===== src/rtl/mole_scheduler.sv =====
// Whack-a-mole game scheduler: sequences gap/on phases, picks moles from the
// LFSR sample, scores keypad hits and decides the game result per mode.
module mole_scheduler #(
  parameter int UNIT        = 12_500_000,
  parameter int TIMED_UNITS = 240,
  parameter int LEVEL_STEP  = 5
) (
  input  logic       clk,
  input  logic       reset,
  input  logic       start,
  input  logic [3:0] difficulty,
  input  logic [3:0] gamemode,
  input  logic       extended,
  // LFSR sample; named rand_val because rand is a reserved word
  input  logic [3:0] rand_val,
  input  logic       hit_valid,
  input  logic [3:0] hit_idx,
  output logic [8:0] lights,
  output logic [5:0] score,
  output logic [5:0] misses,
  output logic [2:0] level,
  output logic       busy,
  output logic       game_over,
  output logic       win
);

  localparam logic [1:0] S_IDLE = 2'd0;
  localparam logic [1:0] S_GAP  = 2'd1;
  localparam logic [1:0] S_ON   = 2'd2;
  localparam logic [1:0] S_DONE = 2'd3;

  localparam logic [3:0] MODE_TIMED = 4'b0010;
  localparam logic [3:0] MODE_DEATH = 4'b0100;
  localparam logic [3:0] MODE_CONT  = 4'b1000;

  localparam logic [63:0] GAME_CYC = 64'(TIMED_UNITS) * 64'(UNIT);
  localparam int GW = $clog2(GAME_CYC + 64'd1);
  localparam logic [GW-1:0] GAME_LAST = GW'(GAME_CYC - 64'd1);
  localparam int PW = $clog2(8 * UNIT + 1);
  localparam logic [5:0] STEP_LAST = 6'(LEVEL_STEP - 1);

  logic [1:0]    state_q, state_d;
  logic [PW-1:0] phase_cnt_q, phase_cnt_d;
  logic [GW-1:0] game_cnt_q, game_cnt_d;
  logic [5:0]    flick_q, flick_d;
  logic [5:0]    step_q, step_d;
  logic [3:0]    mole_q, mole_d;
  logic          have_prev_q, have_prev_d;
  logic [3:0]    mode_q, mode_d;
  logic          ext_q, ext_d;
  logic [8:0]    lights_q, lights_d;
  logic [5:0]    score_q, score_d;
  logic [5:0]    misses_q, misses_d;
  logic [2:0]    level_q, level_d;
  logic          busy_q, busy_d;
  logic          game_over_q, game_over_d;
  logic          win_q, win_d;

  logic [3:0]    gap_units, on_units;
  logic [PW-1:0] gap_last, on_last;
  logic [3:0]    rand_mod, next_mole;
  logic [5:0]    flick_limit;
  logic          is_timed, is_death, is_cont;
  logic          flick_end;

  function automatic logic [2:0] decode_level(input logic [3:0] d);
    case (d)
      4'b0001: decode_level = 3'd1;
      4'b0010: decode_level = 3'd2;
      4'b0100: decode_level = 3'd3;
      4'b1000: decode_level = 3'd4;
      default: decode_level = 3'd2;
    endcase
  endfunction

  assign is_timed    = (mode_q == MODE_TIMED);
  assign is_death    = (mode_q == MODE_DEATH);
  assign is_cont     = (mode_q == MODE_CONT);
  assign flick_limit = ext_q ? 6'd50 : 6'd25;

  // level_q already holds the decoded difficulty outside Continuity mode
  always_comb begin
    gap_units = 4'd4;
    on_units  = 4'd4;
    case (level_q)
      3'd1: begin gap_units = 4'd8; on_units = 4'd8; end
      3'd2: begin gap_units = 4'd4; on_units = 4'd4; end
      3'd3: begin gap_units = 4'd2; on_units = 4'd4; end
      3'd4: begin gap_units = 4'd1; on_units = 4'd2; end
      default: begin gap_units = 4'd4; on_units = 4'd4; end
    endcase
    gap_last = PW'(gap_units) * PW'(UNIT) - PW'(1);
    on_last  = PW'(on_units) * PW'(UNIT) - PW'(1);
  end

  always_comb begin
    rand_mod = (rand_val < 4'd9) ? rand_val : rand_val - 4'd9;
    if (have_prev_q && rand_mod == mole_q) begin
      next_mole = (rand_mod == 4'd8) ? 4'd0 : rand_mod + 4'd1;
    end else begin
      next_mole = rand_mod;
    end
  end

  always_comb begin
    state_d     = state_q;
    phase_cnt_d = phase_cnt_q;
    game_cnt_d  = game_cnt_q;
    flick_d     = flick_q;
    step_d      = step_q;
    mole_d      = mole_q;
    have_prev_d = have_prev_q;
    mode_d      = mode_q;
    ext_d       = ext_q;
    lights_d    = lights_q;
    score_d     = score_q;
    misses_d    = misses_q;
    level_d     = level_q;
    win_d       = win_q;
    flick_end   = 1'b0;

    case (state_q)
      S_GAP: begin
        phase_cnt_d = phase_cnt_q + PW'(1);
        if (phase_cnt_q == gap_last) begin
          phase_cnt_d = '0;
          state_d     = S_ON;
          mole_d      = next_mole;
          have_prev_d = 1'b1;
          lights_d    = 9'b1 << next_mole;
        end
      end
      S_ON: begin
        phase_cnt_d = phase_cnt_q + PW'(1);
        // A correct hit wins over expiry on the final ON cycle
        if (hit_valid && hit_idx == mole_q) begin
          score_d     = (score_q == 6'd63) ? score_q : score_q + 6'd1;
          lights_d    = '0;
          state_d     = S_GAP;
          phase_cnt_d = '0;
          flick_end   = 1'b1;
          if (is_cont) begin
            if (step_q == STEP_LAST) begin
              step_d  = '0;
              level_d = (level_q == 3'd4) ? level_q : level_q + 3'd1;
            end else begin
              step_d  = step_q + 6'd1;
            end
          end
        end else if (phase_cnt_q == on_last) begin
          misses_d    = (misses_q == 6'd63) ? misses_q : misses_q + 6'd1;
          lights_d    = '0;
          state_d     = is_death ? S_DONE : S_GAP;
          phase_cnt_d = '0;
          flick_end   = 1'b1;
        end
      end
      default: ;
    endcase

    if (flick_end) begin
      flick_d = (flick_q == 6'd63) ? flick_q : flick_q + 6'd1;
      if (!is_timed && flick_d == flick_limit) state_d = S_DONE;
    end

    // The Timed-mode clock overrides whatever phase the game is in
    if (is_timed && (state_q == S_GAP || state_q == S_ON)) begin
      game_cnt_d = game_cnt_q + GW'(1);
      if (game_cnt_q == GAME_LAST) state_d = S_DONE;
    end

    if (state_d == S_DONE && state_q != S_DONE) begin
      lights_d    = '0;
      phase_cnt_d = '0;
      win_d       = is_death ? (misses_d == 6'd0) : (score_d >= misses_d);
    end

    if (start) begin
      state_d     = S_GAP;
      phase_cnt_d = '0;
      game_cnt_d  = '0;
      flick_d     = '0;
      step_d      = '0;
      have_prev_d = 1'b0;
      mode_d      = gamemode;
      ext_d       = extended;
      lights_d    = '0;
      score_d     = '0;
      misses_d    = '0;
      level_d     = (gamemode == MODE_CONT) ? 3'd1 : decode_level(difficulty);
      win_d       = 1'b0;
    end
  end

  assign busy_d      = (state_d == S_GAP) || (state_d == S_ON);
  assign game_over_d = (state_d == S_DONE);

  always_ff @(posedge clk or negedge reset) begin
    if (!reset) begin
      state_q     <= S_IDLE;
      phase_cnt_q <= '0;
      game_cnt_q  <= '0;
      flick_q     <= '0;
      step_q      <= '0;
      mole_q      <= '0;
      have_prev_q <= 1'b0;
      mode_q      <= 4'b0001;
      ext_q       <= 1'b0;
      lights_q    <= '0;
      score_q     <= '0;
      misses_q    <= '0;
      level_q     <= 3'd1;
      busy_q      <= 1'b0;
      game_over_q <= 1'b0;
      win_q       <= 1'b0;
    end else begin
      state_q     <= state_d;
      phase_cnt_q <= phase_cnt_d;
      game_cnt_q  <= game_cnt_d;
      flick_q     <= flick_d;
      step_q      <= step_d;
      mole_q      <= mole_d;
      have_prev_q <= have_prev_d;
      mode_q      <= mode_d;
      ext_q       <= ext_d;
      lights_q    <= lights_d;
      score_q     <= score_d;
      misses_q    <= misses_d;
      level_q     <= level_d;
      busy_q      <= busy_d;
      game_over_q <= game_over_d;
      win_q       <= win_d;
    end
  end

  assign lights    = lights_q;
  assign score     = score_q;
  assign misses    = misses_q;
  assign level     = level_q;
  assign busy      = busy_q;
  assign game_over = game_over_q;
  assign win       = win_q;

endmodule


===== config.mk =====
export PLATFORM = asap7
export DESIGN_NAME = mole_scheduler
export DESIGN_NICKNAME = d
export VERILOG_FILES = /design/src/rtl/mole_scheduler.sv
export SDC_FILE = /design/constraint.sdc
export NUM_CORES = 1
export LEC_CHECK = 0
export ABC_AREA = 1
export BUFFER_PORTS_ARGS = -buffer_cell BUFx2_ASAP7_75t_R
export CORE_MARGIN = 1
export CORE_UTILIZATION = 55
export CORNER = TC
export DETAILED_ROUTE_END_ITERATION = 10
export GPL_TIMING_DRIVEN = 0
export PLACE_DENSITY_LB_ADDON = 0.15
export SETUP_SLACK_MARGIN = 40.0
export SLEW_MARGIN = 20
export SYNTH_ARGS = -nofsm -noshare
export SYNTH_HDL_FRONTEND = slang
export SYNTH_SLANG_ARGS = --single-unit

===== constraint.sdc =====
# times in ps, capacitances in fF
create_clock -name clk -period 500 [get_ports clk]
set_clock_uncertainty 5 [all_clocks]
set_input_delay 125 -clock clk [delete_from_list [all_inputs] [get_ports clk]]
set_output_delay 125 -clock clk [all_outputs]
set_load 3 [all_outputs]

==> flow_metrics.tcl, run 1 <==
set metrics [dict create \
    status "completed" \
    setup_ws_ps 33.9 \
    cts_tree "built" \
    die-width_um 17.8 \
    worstMarginPinSlew_ps 110 \
    yosysTopAreaCell "DFFASRHQNx1" \
    synth.avg_cell_area_sq_um 0.126 \
    switchingPower_uw 209 \
    yosysMostFrequentCell "NAND2x1" \
    multiInputGateArea_sq_um 86.2 \
    synth_xor_area_share_pct 7.13 \
    gr-usage-m4_pct 1.64 \
    synth_common_cells "NAND2x1, INVx1, NOR2x1" \
    insertion_delay_ps 72 \
    grt_pass1_vias 8929 \
    slew_viol_final 0 \
    grt_pass1_wl_um 4430 \
    clockBufferDepth 2 \
    cts.clk_slew.worst_paths_ps 35 \
    cp-end-kind "flop" \
    crit_type "reg2reg" \
    ctsRootBufferMaster "BUFx4" \
    synth_compound_area_share_pct 15.7 \
    slew_headroom_pct 65.8 \
    crit_chain "BUFx2 > INVx2 > NOR2x1 > INVx1 > NOR2x1 > NOR2x1 > NOR2x1 > NAND2x1 > OAI21x1 > NAND2x2 > OAI21x1 > AOI21x1 > BUFx6f > NOR2x2 > OAI21x1 > BUFx6f > NOR2x2 > AOI21x1" \
    yosys.area.top_type_share_pct 30.3 \
    io_buffers 46 \
    grt_usage_pct 10.7 \
    pwr-share-comb_pct 36.5 \
    worst_path_dominant_cell_family "simple AND/OR/NAND/NOR gates" \
    synthFlopType "DFFASRHQNx1" \
    clockPowerShare_pct 29.0 \
    min_period_ps 466 \
    grt_max_degree 45 \
    gp_congestion 0.603 \
    cellLeakagePower_uw 0.132 \
    drtIter0Drc 221 \
    grt_use_m2_pct 26.0 \
    viasPerCell 6.97 \
    seqCellArea_sq_um 41.7 \
    initial_core_util_pct 55.8 \
    intPower_uw 278 \
    io_pins 48 \
    setup-tns-final_ps 0 \
    ys_seq_area_share_pct 30.3 \
    coreArea_sq_um 247 \
    setup-violations-final 0 \
    slowest_stage "DFFASRHQNx1" \
    cp_max_fo 10 \
    dr_total_vias 9981 \
    syn-cell-area_sq_um 138 \
    drc 0 \
    wl_per_cell_um 1.96 \
    clock-sinks 110 \
    syn2layout_area_growth_pct 15.5 \
    synth-simple-area-share_pct 38.8 \
    fillers 1402 \
    hpwl_um 2110 \
    n_antenna_cell 0 \
    fin_crit_sh_pct 93.2 \
    p_per_area_mw_per_mm2 3060 \
    critPathMaxStageDelay_ps 61 \
    rsz0062_at_grt "true" \
    synth_comb_area_leader "simple AND/OR/NAND/NOR gates" \
    yosys-top-cells-area "DFFASRHQNx1, NAND2x1, NOR2x1" \
    layout-drive-gt1-share_pct 24.3 \
    fp.dieH_um 17.8 \
    path_common_cell "NOR2x1" \
    rows 58 \
    nets 1333 \
    gr-total-overflow 0 \
    ant_nets 0 \
    busiest_layer "M2" \
    maxCapViolCount 0 \
    totalWireLength_um 2810 \
    gr-usage-m3_pct 22.6 \
    hold_class "reg2reg" \
    htreeDepth 3 \
    synth-seq-cells 110 \
    hold_viol 0 \
    synthAdderAreaFrac_pct 0 \
    die_area_sq_um 318 \
    r2r_setup_slack_ps 34 \
    first_pass_iters 4 \
    fmax_mhz 2150 \
    cp-start-kind "flop" \
    ys_warn_count 1 \
    cp.arrival_ps 513 \
    yosys.cell_types.count 41 \
    netlist_instances 1094 \
    pwr-share-seq_pct 34.4 \
    peakVddDrop_v 0.00246 \
    switching_share_pct 42.9 \
    synthArstFlopShare_pct 100 \
    place_ws_ps 4.64 \
    required_ps 547 \
    numCtsBuffers 9 \
    cp_num_buf_inv 5 \
]
flip-flops by register name (all words and copies together), names as in the netlist, 2 cells and up:
register,count
flick_q,6
game_cnt_q,32
level,3
lights,9
misses,6
mode_q,4
mole_q,4
phase_cnt_q,27
score,6
state_q,2
step_q,6
per-stage QoR:
step | hold slack [ps] | cell area, sq um | util, % | cells | power (uW)
2_1_floorplan | 49.9 | 142 | - | 1203 | 306
3_5_place_dp | 52.1 | 150 | 60.7 | 1367 | 332
5_1_grt | 52.6 | 159 | 64.4 | 1433 | 505
4_1_cts | 51.2 | 156 | 63.0 | 1413 | 482
6_report | 51.2 | 159 | 64.4 | 1433 | 487
3_3_place_gp | 51.8 | 149 | 60.4 | 1365 | 329
cell type report:
class	instances	area share, %
multi-input cells	785	54.2
flip-flops and latches	110	26.2
repair buffers	98	5.80
inverters	160	4.62
tie cells	110	3.03
plain buffers	38	2.74
well taps	116	2.13
clock inverters	6	0.642
clock buffers	10	0.624
final timing paths:
path	start	depth (start not counted)	endpoint
setup / recovery	phase_cnt_q[15]	18	phase_cnt_q[0]
hold / removal	phase_cnt_q[2]	1	phase_cnt_q[2]
setup reg to reg	phase_cnt_q[15]	18	phase_cnt_q[0]
hold reg to reg	phase_cnt_q[2]	1	phase_cnt_q[2]
max in group asynchronous	reset	2	level[0]
min in group asynchronous	reset	1	lights[5]
power groups by stage:
stage / clock network [uW] / logic [uW] / registers (uW)
after floorplan: 0 / 133 / 173
after global placement: 0 / 155 / 174
after detailed placement: 0 / 158 / 174
after CTS: 144 / 171 / 168
after global routing: 151 / 186 / 168
final: 141 / 178 / 168
kinds of logic (layout without fill, tap and decap cells):
logic type                count (synthesis)  in the layout
other                                     1            110
DFF                                     110            110
buffers and inverters                   198            312
AOI/OAI and AO/OA                       193            193
xor gates and xnor gates                 61             61
and+or+nand+nor                         531            531
metal layers:
layer	wire length [um]	share of wire, %
M2	1100	39
M3	1440	51
M4	216	7.7
M5	51	1.8
M6	0	0
M7	0	0
repair_timing:
item | in CTS | in global routing
endpoints found under the setup margin | 37 | 37
pin swaps | 13 | 35
setup buffers | 27 | 18
gates cloned | 3 | 2
gates resized for setup | 24 | 31
hold buffers | 0 | 0
placed cells by master, fill, tap and decap left out, drive strengths merged, types with 48 or more instances in the layout:
master     Yosys  layout
INV          160     164
NOR2         138     138
BUF           38     146
XOR2          59      59
NAND3         48      48
DFFASRHQN    110     110
OAI21         88      88
NAND2        169     169
AND3          57      57
TIEHI          1     110
Note: power is estimated with default switching activity, not from simulation.
==> inputs of run 2 (changes only) <==
--- a/config.mk
+++ b/config.mk
@@ -8,11 +8,12 @@
 export ABC_AREA = 1
 export BUFFER_PORTS_ARGS = -buffer_cell BUFx2_ASAP7_75t_R
 export CORE_MARGIN = 1
-export CORE_UTILIZATION = 55
+export CORE_UTILIZATION = 63
 export CORNER = TC
 export DETAILED_ROUTE_END_ITERATION = 10
 export GPL_TIMING_DRIVEN = 0
 export PLACE_DENSITY_LB_ADDON = 0.15
+export REMOVE_ABC_BUFFERS = 1
 export SETUP_SLACK_MARGIN = 40.0
 export SLEW_MARGIN = 20
 export SYNTH_ARGS = -nofsm -noshare
==> run 2 against run 1 <==
Final cell count is essentially flat; sequential power about the same; sequential cell count unchanged; worst setup slack got worse by 13 ps; routed wire length is 2.6% lower; register-to-register slack worse by 13 ps; first-iteration DRC count decreased by 28%; die area fell by 11%; count of clock-buffer cells in the layout unchanged; maximum frequency decreased by 2.7%; combinational power increased by 8%; critical path type unchanged; critical endpoint is now phase_cnt_q[5]; largest cell class unchanged.
==> flow_metrics.tcl, run 2 (synthesized netlist as in run 1, its figures left out) <==
set metrics [dict create \
    holdBufCountCts 0 \
    rows 54 \
    gr-total-overflow 0 \
    grt_max_degree 47 \
    final_common_cell "INVx1" \
    initial_core_util_pct 64.1 \
    slowest_stage "DFFASRHQNx1" \
    cp.arrival_ps 527 \
    io_buffers 47 \
    crit_chain "BUFx6f > NAND2x2 > NOR2x2 > BUFx6f > XOR2x2 > NOR2x1 > NAND2x1 > NOR3x1 > NAND3x2 > BUFx6f > AND3x1 > AOI21x1 > AOI21x1 > BUFx6f > BUFx6f > BUFx12f > NAND3x1 > OAI21x1" \
    grt_pass1_vias 9194 \
    cp.depth 18 \
    p_total_uw 495 \
    cp_max_fo 8 \
    fillers 1116 \
    hold_viol 0 \
    dr_total_vias 9962 \
    clockBufferDepth 2 \
    rsz0062_at_grt "true" \
    grt_usage_pct 11.6 \
    drc 0 \
    setup-tns-final_ps 0 \
    gr-usage-m4_pct 2.20 \
    place_ws_ps -208 \
    gp_congestion 0.601 \
    fin_area_sq_um 161 \
    hpwl_um 1960 \
    cp-end-kind "flop" \
    ant_nets 0 \
    first_pass_iters 4 \
    fin_crit_sh_pct 95.8 \
    slew_viol_final 0 \
    critPathMaxStageDelay_ps 71 \
    peakVddDrop_v 0.00188 \
    cp_num_buf_inv 6 \
    most-common-layout-cells "INVx1, NAND2x1, NOR2x1" \
    grt_use_m2_pct 25.7 \
    layout-drive-gt1-share_pct 25.3 \
    cts.clk_slew.worst_paths_ps 32 \
    viasPerCell 6.96 \
    cts_tree "built" \
    coreArea_sq_um 215 \
    grt_pass1_wl_um 4330 \
    insertion_delay_ps 72 \
    slew_headroom_pct 24.9 \
    setup_ws_ps 21.0 \
    clock-sinks 110 \
    die-width_um 16.8 \
    cellLeakagePower_uw 0.138 \
    fmax_mhz 2090 \
    die_area_sq_um 282 \
    busiest_layer "M3" \
    syn2layout_area_growth_pct 17.0 \
    largest_reg_flops 32 \
    htreeDepth 3 \
    cp-start-kind "flop" \
    required_ps 547 \
    numCtsBuffers 9 \
    drtIter0Drc 159 \
    crit_type "reg2reg" \
    place_area_sq_um 148 \
    fp.dieH_um 16.8 \
    place_inst 1334 \
    totalWireLength_um 2730 \
    worst_path_dominant_cell_family "simple AND/OR/NAND/NOR gates" \
    nets 1341 \
    largest-register "game_cnt_q" \
    worstMarginPinSlew_ps 240 \
    setup-violations-final 0 \
    min_period_ps 479 \
    path_common_cell "BUFx6f" \
    status "completed" \
    maxCapViolCount 0 \
    hold_depth 1 \
    ctsRootBufferMaster "BUFx4" \
    final_cells 1432 \
    gr-usage-m3_pct 26.3 \
    rr_worst_depth 18 \
    p_per_area_mw_per_mm2 3070 \
    hold_class "reg2reg" \
    n_antenna_cell 0 \
    wl_per_cell_um 1.91 \
    io_pins 48 \
]
-- run 2: cell types whose count changed in the layout (fill, tap and decap cells not counted), sizes merged --
cell	delta
BUF	+8
CKINVDC	-1
-- run 2: metrics by stage --
step | hold WS (ps) | util, %
global placement | 51.6 | 67.5
global route | 51.9 | 75.0
CTS | 50.3 | 73.4
floorplan | 49.9 | -
finish | 50.1 | 75.0
detailed placement | 51.9 | 68.8
-- run 2: final cells by class --
cell class                 count  area (sq um)  area share, %
sequential                   110          41.7           25.9
tie                          110          4.81           2.99
multi-input combinational    785          86.6           53.7
inverter                     160          7.42           4.60
clock inverter                 5         0.729          0.452
timing repair buffer         144          15.8           9.80
tap                          108          3.15           1.95
clock buffer                  10         0.991          0.615
-- run 2: repair_timing --
action / 4_1_cts / 5_1_grt
endpoints found under the setup margin: 43 / 37
setup buffers: 63 / 18
resized for setup: 37 / 33
cloned: 0 / 2
pin swaps: 26 / 38
-- run 2: path summary, 6_finish.rpt --
kind / startpoint / end / slack, ps
min in group asynchronous: reset / step_q[2] / 55
setup reg to reg: level[1] / phase_cnt_q[5] / 21
setup / recovery: level[1] / phase_cnt_q[5] / 21
max in group asynchronous: reset / mole_q[2] / 342
hold reg to reg: phase_cnt_q[2] / phase_cnt_q[2] / 50
hold / removal: phase_cnt_q[2] / phase_cnt_q[2] / 50
-- run 2: where the power goes --
group,switching (uW),internal [uW],leakage (uW)
logic,108,83.9,0.120
clock network,94.5,41.2,0.00180
registers,6.27,161,0.0160
total,209,286,0.138
-- run 2: worst register-to-register path, stage by stage, from the launching register on --
cell and delay (ps):
DFFASRHQNx1 71, BUFx6f 29, NAND2x2 16, NOR2x2 22, BUFx6f 28, XOR2x2 36, NOR2x1 15, NAND2x1 16
NOR3x1 23, NAND3x2 29, BUFx6f 22, AND3x1 25, AOI21x1 12, AOI21x1 20, BUFx6f 30, BUFx6f 18
BUFx12f 20, NAND3x1 13, OAI21x1 13
-- run 2: routing by layer --
| metal | vias up | wire length, um |
|---|---|---|
| M1 | 3861 | - |
| M2 | 5500 | 929 |
| M3 | 540 | 1510 |
| M4 | 61 | 239 |
| M5 | 0 | 55 |
| M6 | 0 | 0 |
| M7 | - | 0 |
==> inputs of run 3 (changes only) <==
--- a/config.mk
+++ b/config.mk
@@ -8,8 +8,9 @@
 export ABC_AREA = 1
 export BUFFER_PORTS_ARGS = -buffer_cell BUFx2_ASAP7_75t_R
 export CORE_MARGIN = 1
-export CORE_UTILIZATION = 63
+export CORE_UTILIZATION = 57
 export CORNER = TC
+export CTS_CLUSTER_DIAMETER = 15
 export DETAILED_ROUTE_END_ITERATION = 10
 export GPL_TIMING_DRIVEN = 0
 export PLACE_DENSITY_LB_ADDON = 0.15
==> constraint.sdc (replaced) <==
# times in ps, capacitances in fF
create_clock -name clk -period 400 [get_ports clk]
set_clock_uncertainty 5 [all_clocks]
set_input_delay 100 -clock clk [delete_from_list [all_inputs] [get_ports clk]]
set_output_delay 100 -clock clk [all_outputs]
set_load 3 [all_outputs]
==> run 3 against run 2 <==
The run now ends with setup timing unresolved; sequential power rose by 25%; register-to-register slack got worse by 98 ps; highest routed layer unchanged; total power rose by 29%.
==> flow_metrics.tcl, run 3 (synthesized netlist as in run 1, its figures left out) <==
set metrics [dict create \
    status "finished with violations" \
    violations "setup timing" \
    cp-end-kind "flop" \
    cp.arrival_ps 539 \
    io_pins 48 \
    rows 57 \
    gr-total-overflow 0 \
    cp_num_buf_inv 6 \
    clockBufferDepth 2 \
    hold_ws_ps 31.1 \
    intPower_uw 369 \
    slew_viol_final 0 \
    die-width_um 17.5 \
    fin_crit_sh_pct 119 \
    required_ps 462 \
    cts.clk_slew.worst_paths_ps 34 \
    gp_congestion 0.591 \
    totalWireLength_um 2730 \
    grt_max_degree 48 \
    grt_pass1_vias 9258 \
    multiInputGateArea_sq_um 89.5 \
    maxCapViolCount 0 \
    drtIter0Drc 110 \
    r2r-end "phase_cnt_q[15]" \
    clockPowerShare_pct 28.6 \
    initial_core_util_pct 57.7 \
    die_area_sq_um 308 \
    slew_headroom_pct 68.4 \
    crit_chain "BUFx6f > BUFx3 > NOR2x2 > NAND2x2 > BUFx6f > NAND2x2 > OAI22x1 > NAND3x1 > NOR2x1 > NAND2x1 > AOI21x1 > NAND2x1 > AOI21x1 > OAI21x1 > NOR2x2 > BUFx6f > BUFx12f > BUFx12f > NAND2x1 > OAI21x1" \
    ant_nets 0 \
    fillers 1226 \
    final_cells 1458 \
    worstMarginPinSlew_ps 101 \
    coreArea_sq_um 239 \
    most-common-layout-cells "INVx1, NAND2x1, NOR2x1" \
    viasPerCell 6.85 \
    setup-tns-final_ps -2465 \
    drc 0 \
    slowest_stage "DFFASRHQNx1" \
    pwr-share-seq_pct 32.6 \
    hold_class "in2async" \
    pwr-share-comb_pct 38.8 \
    setup-violations-final 38 \
    ctsRootBufferMaster "BUFx4" \
    setup_ws_ps -77.0 \
    layout-drive-gt1-share_pct 29.4 \
    nets 1360 \
    syn2layout_area_growth_pct 21.5 \
    final_common_cell "INVx1" \
    rsz0062_at_grt "true" \
    r2r_setup_slack_ps -77 \
    p_total_uw 640 \
    place_ws_ps -296 \
    first_pass_iters 4 \
    p_per_area_mw_per_mm2 3830 \
    cellLeakagePower_uw 0.147 \
    io_buffers 47 \
    dr_total_vias 9988 \
    clock-sinks 110 \
    seqCellArea_sq_um 41.7 \
    worst_path_dominant_cell_family "simple AND/OR/NAND/NOR gates" \
    min_period_ps 477 \
    place_inst 1340 \
    switchingPower_uw 271 \
    fmax_mhz 2100 \
    n_antenna_cell 0 \
    crit_type "reg2reg" \
    grt_usage_pct 10.9 \
    crit_start "level[1]" \
    largest-register "game_cnt_q" \
    hpwl_um 1950 \
    htreeDepth 3 \
    insertion_delay_ps 73 \
    grt_pass1_wl_um 4400 \
    wl_per_cell_um 1.87 \
    switching_share_pct 42.4 \
    peakVddDrop_v 0.00285 \
    cp-start-kind "flop" \
    fp.dieH_um 17.5 \
    cp_max_fo 6 \
    critPathMaxStageDelay_ps 71 \
    rr_worst_depth 20 \
    hold_viol 0 \
    largest_reg_flops 32 \
    r2r_start "level[1]" \
    cts_tree "built" \
    numCtsBuffers 9 \
]
==> run 3: cell types whose count changed in the layout (fill, tap and decap cells not counted), moves of 6 or more <==
cell     delta
NOR2x1      -9
BUFx12f     +6
INVx1       -8
NAND2x2    +10
BUFx3       +9
NOR2x2      +9
NAND2x1    -10
==> run 3: power groups by stage <==
stage                     sequential, uW  clock [uW]  combinational, uW
after CTS                            209         187                233
final                                209         183                248
after global placement               224           0                174
after detailed placement             225           0                180
after floorplan                      223           0                146
after global routing                 209         193                259
==> run 3: worst register-to-register path, stage by stage (launching register included) <==
cell         delay (ps)
DFFASRHQNx1          71
BUFx6f               29
BUFx3                23
NOR2x2               16
NAND2x2              18
BUFx6f               23
NAND2x2              12
OAI22x1              18
NAND3x1              20
NOR2x1               16
NAND2x1              21
AOI21x1              17
NAND2x1              19
AOI21x1              17
OAI21x1              27
NOR2x2               19
BUFx6f               26
BUFx12f              22
BUFx12f              28
NAND2x1              15
OAI21x1              13
==> run 3: how the worst max path moves through the flow <==
stage	depth (start not counted)	to	slack (ps)
floorplan	15	phase_cnt_q[22]	-381
global placement	6	phase_cnt_q[2]	-556
detailed placement	16	phase_cnt_q[19]	-296
CTS	18	phase_cnt_q[15]	-68
global route	19	phase_cnt_q[15]	-94
finish	20	phase_cnt_q[15]	-77
==> run 3: metrics by stage <==
stage                     area [sq um]  util (%)
after floorplan                    139         -
after global placement             145      60.9
after detailed placement           148      62.0
after CTS                          161      67.5
after global routing               167      70.1
final                              167      70.1
==> run 3: area by class of cell <==
class,count,area share (%)
Clock buffer,10,0.593
Clock inverter,6,0.566
Inverter,160,4.51
Multi-Input combinational cell,785,53.5
Sequential cell,110,24.9
Tap cell,114,1.99
Tie cell,110,2.88
Timing Repair Buffer,163,11.0
==> run 3: routing by layer <==
| layer | global-route usage, % | vias up | wire, um |
|---|---|---|---|
| M7 | 0 | - | 0 |
| M5 | 1.55 | 0 | 48 |
| M2 | 25.0 | 5584 | 1000 |
| M6 | 0 | 0 | 0 |
| M4 | 1.98 | 57 | 217 |
| M3 | 24.0 | 456 | 1470 |
| M1 | - | 3891 | - |
==> run 3: timing repair <==
item / 4_1_cts / 5_1_grt
cloned: 2 / 0
pin swaps: 36 / 38
resized for setup: 81 / 49
endpoints found under the setup margin: 95 / 68
hold buffers: 0 / 0
setup buffers: 68 / 30
